**config.mk**
```make
export PLATFORM = asap7
export DESIGN_NAME = fetch_stage_flat
export DESIGN_NICKNAME = d
export VERILOG_FILES = /design/src/rtl/fetch_stage_pkg.sv /design/src/rtl/fetch_stage_if.sv /design/src/rtl/fetch_hold_buf.sv /design/src/rtl/fetch_stage.sv /design/src/flat_wrapper.sv
export SDC_FILE = /design/constraint.sdc
export NUM_CORES = 1
export LEC_CHECK = 0
export ABC_CLOCK_PERIOD_IN_PS = 400
export BUFFER_PORTS_ARGS = -buffer_cell BUFx2_ASAP7_75t_R
export CORE_ASPECT_RATIO = 1.4
export CORE_UTILIZATION = 40
export CORNER = BC
export DETAILED_ROUTE_END_ITERATION = 6
export SLEW_MARGIN = 20
export SYNTH_ARGS = -nofsm -noshare
export SYNTH_HDL_FRONTEND = slang
export SYNTH_SLANG_ARGS = --single-unit
```
**constraint.sdc**
```tcl
# times in ps, capacitances in fF
create_clock -name clk -period 400 [get_ports clk]
set_input_delay 80 -clock clk [delete_from_list [all_inputs] [get_ports clk]]
set_output_delay 80 -clock clk [all_outputs]
set_load 0.5 [all_outputs]
```
**src/rtl/fetch_stage_pkg.sv**
```systemverilog
// Shared fetch-stage types and widths.
// Imported by the fetch interface, hold buffer and stage.
package mips_pkg;

    localparam int PC_W = 8;
    localparam int INSTR_W = 32;
    localparam logic [INSTR_W-1:0] NOP_WORD = 32'h0000_0000;

    typedef enum logic [1:0] {
        RUN,
        DRAIN,
        HALTED
    } fetch_state_t;

endpackage

```
**src/rtl/fetch_stage_if.sv**
```systemverilog
// Fetch-stage bus: control in, memory port, IF/ID out.
// master = fetch stage, slave = pipeline/memory side.
interface fetch_stage_if;
    import mips_pkg::*;

    logic               stall;
    logic               redirect_valid;
    logic [PC_W-1:0]    redirect_target;
    logic               halt_req;
    logic [INSTR_W-1:0] instruct_in;
    logic [PC_W-1:0]    pc;
    logic [INSTR_W-1:0] ifid_instr;
    logic [PC_W-1:0]    ifid_pc_plus4;
    logic               ifid_valid;
    logic               halted;

    modport master (
        input  stall, redirect_valid, redirect_target,
        input  halt_req, instruct_in,
        output pc, ifid_instr, ifid_pc_plus4,
        output ifid_valid, halted
    );

    modport slave (
        output stall, redirect_valid, redirect_target,
        output halt_req, instruct_in,
        input  pc, ifid_instr, ifid_pc_plus4,
        input  ifid_valid, halted
    );

endinterface

```
**src/rtl/fetch_hold_buf.sv**
```systemverilog
// One-entry hold buffer that parks the in-flight word
// during a stall and bypasses the live word otherwise.
module fetch_hold_buf
    import mips_pkg::*;
(
    input  logic               clk,
    input  logic               rst,
    input  logic               load,
    input  logic               clear,
    input  logic               in_valid,
    input  logic [INSTR_W-1:0] in_instr,
    input  logic [PC_W-1:0]    in_pc,
    output logic               hold_valid,
    output logic               avail_valid,
    output logic [INSTR_W-1:0] avail_instr,
    output logic [PC_W-1:0]    avail_pc
);

    logic [INSTR_W-1:0] hold_instr;
    logic [PC_W-1:0]    hold_pc;

    // Capture only the first in-flight word of a stall.
    always_ff @(posedge clk or negedge rst) begin
        if (!rst) begin
            hold_valid <= 1'b0;
            hold_instr <= '0;
            hold_pc    <= '0;
        end else if (clear) begin
            hold_valid <= 1'b0;
        end else if (load && in_valid && !hold_valid) begin
            hold_valid <= 1'b1;
            hold_instr <= in_instr;
            hold_pc    <= in_pc;
        end
    end

    // Held word takes precedence over the live memory word.
    always_comb begin
        avail_valid = hold_valid | in_valid;
        avail_instr = hold_valid ? hold_instr : in_instr;
        avail_pc    = hold_valid ? hold_pc : in_pc;
    end

endmodule

```
**src/rtl/fetch_stage.sv**
```systemverilog
// Instruction fetch: PC, in-flight slot, IF/ID register,
// stall realignment, redirect flush and halt drain.
module fetch_stage
    import mips_pkg::*;
#(
    parameter logic [PC_W-1:0] RESET_PC = '0
) (
    input  logic          clk,
    input  logic          rst,
    fetch_stage_if.master bus
);

    fetch_state_t       state, state_n;
    logic [PC_W-1:0]    pc_q, pc_n;
    logic               if_valid, if_valid_n;
    logic [PC_W-1:0]    if_pc, if_pc_n;
    logic [INSTR_W-1:0] ifid_instr_q, ifid_instr_n;
    logic [PC_W-1:0]    ifid_pc4_q, ifid_pc4_n;
    logic               ifid_valid_q, ifid_valid_n;
    logic               hold_load, hold_clear, hold_valid;
    logic               avail_valid;
    logic [INSTR_W-1:0] avail_instr;
    logic [PC_W-1:0]    avail_pc;

    fetch_hold_buf u_hold (
        .clk         (clk),
        .rst         (rst),
        .load        (hold_load),
        .clear       (hold_clear),
        .in_valid    (if_valid),
        .in_instr    (bus.instruct_in),
        .in_pc       (if_pc),
        .hold_valid  (hold_valid),
        .avail_valid (avail_valid),
        .avail_instr (avail_instr),
        .avail_pc    (avail_pc)
    );

    // Next-state: redirect beats stall beats a normal edge.
    always_comb begin
        state_n      = state;
        pc_n         = pc_q;
        if_valid_n   = if_valid;
        if_pc_n      = if_pc;
        ifid_instr_n = ifid_instr_q;
        ifid_pc4_n   = ifid_pc4_q;
        ifid_valid_n = ifid_valid_q;
        hold_load    = 1'b0;
        hold_clear   = 1'b0;
        if (bus.redirect_valid) begin
            pc_n         = {bus.redirect_target[PC_W-1:2], 2'b00};
            if_valid_n   = 1'b0;
            hold_clear   = 1'b1;
            ifid_valid_n = 1'b0;
            ifid_instr_n = NOP_WORD;
            state_n      = RUN;
        end else if (state == HALTED) begin
            ifid_valid_n = 1'b0;
            ifid_instr_n = NOP_WORD;
        end else if (bus.stall) begin
            hold_load = 1'b1;
            if (state == RUN) begin
                // Memory re-reads pc, so the word is refetched.
                if_pc_n    = pc_q;
                if_valid_n = 1'b1;
            end else if (if_valid && !hold_valid) begin
                if_valid_n = 1'b0;
            end
        end else begin
            hold_clear   = 1'b1;
            ifid_valid_n = avail_valid;
            ifid_instr_n = avail_valid ? avail_instr : NOP_WORD;
            if (avail_valid)
                ifid_pc4_n = avail_pc + PC_W'(4);
            if (state == RUN) begin
                if (bus.halt_req) begin
                    state_n = DRAIN;
                    if (!hold_valid)
                        if_valid_n = 1'b0;
                end else begin
                    if_pc_n    = pc_q;
                    if_valid_n = 1'b1;
                    pc_n       = pc_q + PC_W'(4);
                end
            end else begin
                if (!hold_valid)
                    if_valid_n = 1'b0;
                if (!avail_valid)
                    state_n = HALTED;
            end
        end
    end

    // FSM state register.
    always_ff @(posedge clk or negedge rst) begin
        if (!rst)
            state <= RUN;
        else
            state <= state_n;
    end

    // PC, in-flight slot and IF/ID register.
    always_ff @(posedge clk or negedge rst) begin
        if (!rst) begin
            pc_q         <= RESET_PC;
            if_valid     <= 1'b0;
            if_pc        <= RESET_PC;
            ifid_instr_q <= NOP_WORD;
            ifid_pc4_q   <= '0;
            ifid_valid_q <= 1'b0;
        end else begin
            pc_q         <= pc_n;
            if_valid     <= if_valid_n;
            if_pc        <= if_pc_n;
            ifid_instr_q <= ifid_instr_n;
            ifid_pc4_q   <= ifid_pc4_n;
            ifid_valid_q <= ifid_valid_n;
        end
    end

    assign bus.pc            = pc_q;
    assign bus.ifid_instr    = ifid_instr_q;
    assign bus.ifid_pc_plus4 = ifid_pc4_q;
    assign bus.ifid_valid    = ifid_valid_q;
    assign bus.halted        = (state == HALTED);

endmodule

```
**src/flat_wrapper.sv**
```systemverilog
// flat-port wrapper written by rule: the top's interface ports become plain ports
module fetch_stage_flat import mips_pkg::*;
#(
    parameter logic [PC_W-1:0] RESET_PC = '0
)
  (clk, rst, bus_stall, bus_redirect_valid, bus_redirect_target, bus_halt_req, bus_instruct_in, bus_pc, bus_ifid_instr, bus_ifid_pc_plus4, bus_ifid_valid, bus_halted);
  fetch_stage_if bus_i ();
  input  logic clk;
  input  logic rst;
  input wire logic [$bits(bus_i.stall)-1:0] bus_stall;
  input wire logic [$bits(bus_i.redirect_valid)-1:0] bus_redirect_valid;
  input wire logic [$bits(bus_i.redirect_target)-1:0] bus_redirect_target;
  input wire logic [$bits(bus_i.halt_req)-1:0] bus_halt_req;
  input wire logic [$bits(bus_i.instruct_in)-1:0] bus_instruct_in;
  output wire logic [$bits(bus_i.pc)-1:0] bus_pc;
  output wire logic [$bits(bus_i.ifid_instr)-1:0] bus_ifid_instr;
  output wire logic [$bits(bus_i.ifid_pc_plus4)-1:0] bus_ifid_pc_plus4;
  output wire logic [$bits(bus_i.ifid_valid)-1:0] bus_ifid_valid;
  output wire logic [$bits(bus_i.halted)-1:0] bus_halted;
  assign bus_i.stall = bus_stall;
  assign bus_i.redirect_valid = bus_redirect_valid;
  assign bus_i.redirect_target = bus_redirect_target;
  assign bus_i.halt_req = bus_halt_req;
  assign bus_i.instruct_in = bus_instruct_in;
  assign bus_pc = bus_i.pc;
  assign bus_ifid_instr = bus_i.ifid_instr;
  assign bus_ifid_pc_plus4 = bus_i.ifid_pc_plus4;
  assign bus_ifid_valid = bus_i.ifid_valid;
  assign bus_halted = bus_i.halted;
  fetch_stage #(.RESET_PC(RESET_PC)) u_core (.clk(clk), .rst(rst), .bus(bus_i));
endmodule
```
* Yosys cells after proc, flatten, opt, wreduce, memory -nomap -nowiden
Index checks and enable logic that the tools add are counted.
** Word-level totals
- Input bits :: 45
- Logic and storage cells :: 79
- ROM bits :: 0
- RAM bits :: 0
- Memories :: 0
- Latch bits :: 0
- Bits in registers :: 101
- Output and inout port bits :: 50
** Operators by class
- Multiplexer cells :: 40
- Shift-type cells :: 0
- Magnitude comparators :: 0
- Eq/ne operators :: 9
- Reduce and logical (&&, ||, !) cells :: 13
- $add $sub $neg :: 2
- Div/mod/pow operators :: 0
- $mul :: 0
- Bitwise gates (word level) :: 5
** Operators by type and width (count)
- 32-bit two-way mux :: 5
- 8-bit two-way mux :: 10
- 1-bit two-way mux :: 19
- 8-bit by 3-bit adder with 8-bit output, second input constant :: 2
- 4-bit AND reduction :: 4
- 2-bit two-way mux :: 6
- 2-bit != test, second input constant :: 3
- 3-bit != test, second input constant :: 2
- 4-bit by 1-bit != test with 1-bit output, second input constant :: 1
- 1-bit inverter :: 4
- 2-bit AND reduction :: 2
- 2-bit nonzero test :: 2
- 1-bit logical AND :: 3
- 3-bit by 1-bit != test with 1-bit output, second input constant :: 1
- 2-bit equality test, second input constant :: 1
- 2-bit logical NOT :: 1
- 2-bit by 1-bit != test with 1-bit output, second input constant :: 1
- 1-bit logical NOT :: 1
- 1-bit bitwise OR :: 1

* Longest topological paths before layout
- Depth in word-level cells :: 7
- Mapped depth :: 7
- Gate-level depth less buffers :: 4

* By module
A second synthesis with hierarchy kept.
** Second synthesis, totals
- Cell total of the unflattened synthesis :: 518
- Area total of the unflattened synthesis :: 74.518 um^2
** Modules (own cells, without submodules)
- fetch_stage :: area an instance 39.235 um^2, instances 1, sequential area each 21.228 um^2, cells an instance 243
- fetch_hold_buf :: area an instance 35.284 um^2, instances 1, sequential area each 15.542 um^2, cells an instance 275

* Worst setup path before layout
Ideal clock, no wire load.
- Path kind :: input port to flip-flop
- From :: input bus_stall
- To :: register u_core.ifid_pc4_q[7], in the netlist u_core.bus.ifid_pc_plus4[7]
- Path slack :: 194.4 ps
- Arrival :: 199.7 ps
- Cell stages on the path :: 6
- Path buffers :: 2
- Cell sequence :: BUFx6f > OR2x6 > AO221x1 > BUFx6f > OR5x1 > OA211x2
** Between the ends
- Word-level cells in the longest chain between the ends :: 2
** Ends and longest elaborated chain
- from (decl) :: RTL line flat_wrapper.sv:10 : input wire logic [$bits(bus_i.stall)-1:0] bus_stall;
- 1-bit inverter (no line)
- 4-bit AND reduction (no line)
- to (signal assigned) :: RTL line fetch_stage.sv:116 : ifid_pc4_q <= ifid_pc4_n;
- to (decl) :: RTL line fetch_stage.sv:18 : logic [PC_W-1:0] ifid_pc4_q, ifid_pc4_n;
No other way between the ends.
A chain may end at the register's enable or synchronous reset.

* Final worst setup path
- From :: input bus_redirect_valid
- To :: register u_core.u_hold.hold_instr[30]
** Between the ends
- Word-level cells in the longest chain between the ends :: 4
** Ends and longest elaborated chain
- from (decl) :: RTL line flat_wrapper.sv:11 : input wire logic [$bits(bus_i.redirect_valid)-1:0] bus_redirect_valid;
- 1-bit two-way mux :: RTL line fetch_stage.sv:50 : if (bus.redirect_valid) begin
- 1-bit logical AND (2 in series) :: RTL line fetch_hold_buf.sv:30 : end else if (load && in_valid && !hold_valid) begin
- 2-bit AND reduction (no line) *
- to (signal assigned) :: RTL line fetch_hold_buf.sv:32 : hold_instr <= in_instr;
- to (decl) :: RTL line fetch_hold_buf.sv:19 : logic [INSTR_W-1:0] hold_instr;
Every way passes the cells marked *; elsewhere a longest branch is shown, timed or not.

==> impl_metrics.toml <==
[worst_setup_path]
endpoint_kind = "register"
cp_max_fo = 73
path_class = "input port to register"
worst_ep_required_time_ps = 433
crit_path_start = "bus_redirect_valid"
worst_ep_arrival_time_ps = 281
reg2reg_to = "u_core.u_hold.hold_instr[27]$_DFFE_PN0P_"
startpoint_type = "input port"
regToRegStartpoint = "u_core.state[0]$_DFFE_PN0P_"
r2r_slack_ps = 159
reg2regPathDepth = 5

[power]
power_density_mw_per_mm2 = 10400
total_leakage_power_nw = 33.8
vdd_drop_max_v = 0.00389

[sta]
setup_viol = 0
rsz0062_at_grt = "no"
finalCritPeriodShare_pct = 61.9
relSlewSlack_pct = 54.1
worst_slack_ps = 152
tightest_slew_ps = 147
finalSetupTns_ps = 0
slew_violations = 0
skew_ps = 2.64
min_period_ps = 248
hold_viol_final = 0
max_freq_mhz = 4040

[synth]
synthFlopType = "DFFASRHQNx1"
synth-seq-cells = 93
avgSynthCellArea_um2 = 0.151
async_flop_share_pct = 100
synth_area_um2 = 68.0
synth.most_common_cell = "DFFASRHQNx1"
yosysUniqueCellTypes = 29
ys_top_cells_by_area = "DFFASRHQNx1 52%, AO22x1 13%, AO21x1 5.9%"
ys_warn_count = 1
seq_area_frac_synth_pct = 51.9
syn_inst = 451
yosys-top-cells-count = "93 x DFFASRHQNx1, 82 x INVx1, 65 x AO22x1"
yosysTopAreaCellShare_pct = 51.9
synth_area_leader_cell = "DFFASRHQNx1"

[clocking]
cts_tree = "done"
clock_latency_ps = 48
cts_buffers = 9
ctsResizeCount = 0
cts_buffer_depth = 2
htree_levels = 3
cts_sinks = 93
cts_root_buffer = "BUFx4"
clkTransAtPathRegs_ps = 20
cts.hold.buffers_added = 0
cts_setup_buffers = 0

[routing]
finalWirelength_um = 1360
ant_nets = 0
wl_per_cell_um = 1.86
first_iter_violations = 168
detail_route.vias_per_cell = 6.50
vias = 4735
dr.pass1.iters = 3
route.detailed.drc = 0

[global_routing]
grt_usage_pct = 7.41
grt_max_degree = 94
overflow = 0
grt_pass1_wl_um = 2170
grt_pass1_vias = 4569

[min_path]
holdPathEnd = "u_core.bus.ifid_pc_plus4[4]$_DFFE_PN0P_"
hold_path_class = "register to register"
min_from = "u_core.bus.ifid_pc_plus4[4]$_DFFE_PN0P_"
min_path_cells = 1

[place]
place_ws_ps = 104
portBuffers = 88
dpl.hpwl_um = 877
gp_congestion = 0.517

[cells_and_area]
area_delta_synth_final_pct = 18.9
fillers = 893
fin_nets = 660
register_area_um2 = 35.3
multi_input_area_um2 = 25.9
n_antenna_cell = 0
drive_gt1_share_pct = 24.0

[floorplanning]
initial_core_util_pct = 41.0
core_um2 = 166
die_y_um = 17.4
boundaryPins = 95
rows = 56
dieArea_um2 = 227
die_x_um = 13.0

[status]
status = "finished clean"

[run]
maxCapViolCount = 0
## report_power, final
group	switching [mW]	leakage [nW]	total, mW	internal, mW
Clock	0.111	1.23	0.203	0.0920
Combinational	0.115	22.2	0.233	0.118
Sequential	0.0434	10.3	0.407	0.364
Total	0.269	33.8	0.843	0.574
## cells by family after synthesis
logic type / count (synthesis) / share of synthesized area, %
AOI/OAI and AO/OA: 152 / 25.7
buffers and inverters: 117 / 9.85
DFF: 93 / 51.9
and+or+nand+nor: 79 / 10.6
xor gates and xnor gates: 8 / 1.89
other: 2 / 0.129
## critical path, stage by stage
cell,delay (ps)
BUFx2,21
INVx1,30
OA211x2,29
BUFx3,59
AND2x2,37
AO21x1,17
## per-stage QoR
| stage | util [%] | cells | hold slack (ps) | area, um^2 | total power [mW] |
|---|---|---|---|---|---|
| after floorplan | - | 546 | 36.9 | 72.1 | 0.597 |
| after global placement | 47.8 | 716 | 38.1 | 79.3 | 0.646 |
| after detailed placement | 47.8 | 716 | 38.7 | 79.3 | 0.649 |
| after CTS | 48.7 | 729 | 38.9 | 80.8 | 0.848 |
| after global routing | 48.7 | 729 | 38.8 | 80.8 | 0.873 |
| final | 48.7 | 729 | 38.7 | 80.8 | 0.843 |
## cells in the final DEF, fill, tap and decap left out
| master | instances |
|---|---|
| NOR2x1 | 2 |
| BUFx2 | 89 |
| INVx3 | 1 |
| AND3x1 | 34 |
| TIELOx1 | 4 |
| TIEHIx1 | 93 |
| AND4x1 | 1 |
| BUFx4 | 9 |
| AOI21x1 | 22 |
| AND2x2 | 21 |
| NAND2x1 | 6 |
| OA21x2 | 5 |
| OA211x2 | 6 |
| AO21x1 | 46 |
| OR5x1 | 2 |
| OR2x6 | 1 |
| BUFx6f | 2 |
| XNOR2x2 | 7 |
| OR4x1 | 6 |
| INVx1 | 82 |
| DFFASRHQNx1 | 93 |
| BUFx3 | 3 |
| AOI211x1 | 3 |
| BUFx12 | 2 |
| AO32x1 | 1 |
| OR2x4 | 1 |
| AO22x1 | 65 |
| XOR2x2 | 1 |
| OR3x1 | 5 |
| OAI21x1 | 3 |
| AO221x1 | 1 |
## cell type report
cell class | instances | area share (%)
clock buffers | 12 | 1.80
clock inverters | 1 | 0.0902
inverters | 82 | 4.44
multi-input cells | 239 | 32.1
flip-flops and latches | 93 | 43.6
well taps | 112 | 4.04
tie cells | 97 | 5.25
repair buffers | 93 | 8.63
## worst max path at each step
stage,slack (ps),endpoint,cells past startpoint
after global placement,105,u_core.u_hold.hold_instr[27]$_DFFE_PN0P_,6
after CTS,154,u_core.u_hold.hold_instr[30]$_DFFE_PN0P_,6
after floorplan,194,u_core.bus.ifid_pc_plus4[7]$_DFFE_PN0P_,6
final,152,u_core.u_hold.hold_instr[30]$_DFFE_PN0P_,6
after detailed placement,104,u_core.u_hold.hold_instr[30]$_DFFE_PN0P_,6
after global routing,147,u_core.u_hold.hold_instr[30]$_DFFE_PN0P_,6
## layer usage
metal	global-route usage, %	routed length (um)	up-vias
M1	-	-	1754
M2	15.8	505	2691
M3	15.5	694	233
M4	2.20	106	57
M5	2.69	53	0
M6	0	0	0
M7	0	0	-
## state kept, by name, indices dropped and copies added, names as in the netlist
signal	flops
u_core.bus.ifid_instr	32
u_core.bus.ifid_pc_plus4	6
u_core.bus.ifid_valid	1
u_core.bus.pc	6
u_core.if_pc	6
u_core.if_valid	1
u_core.state	2
u_core.u_hold.hold_instr	32
u_core.u_hold.hold_pc	6
u_core.u_hold.hold_valid	1
No activity file was read; power rests on OpenSTA's default activity.
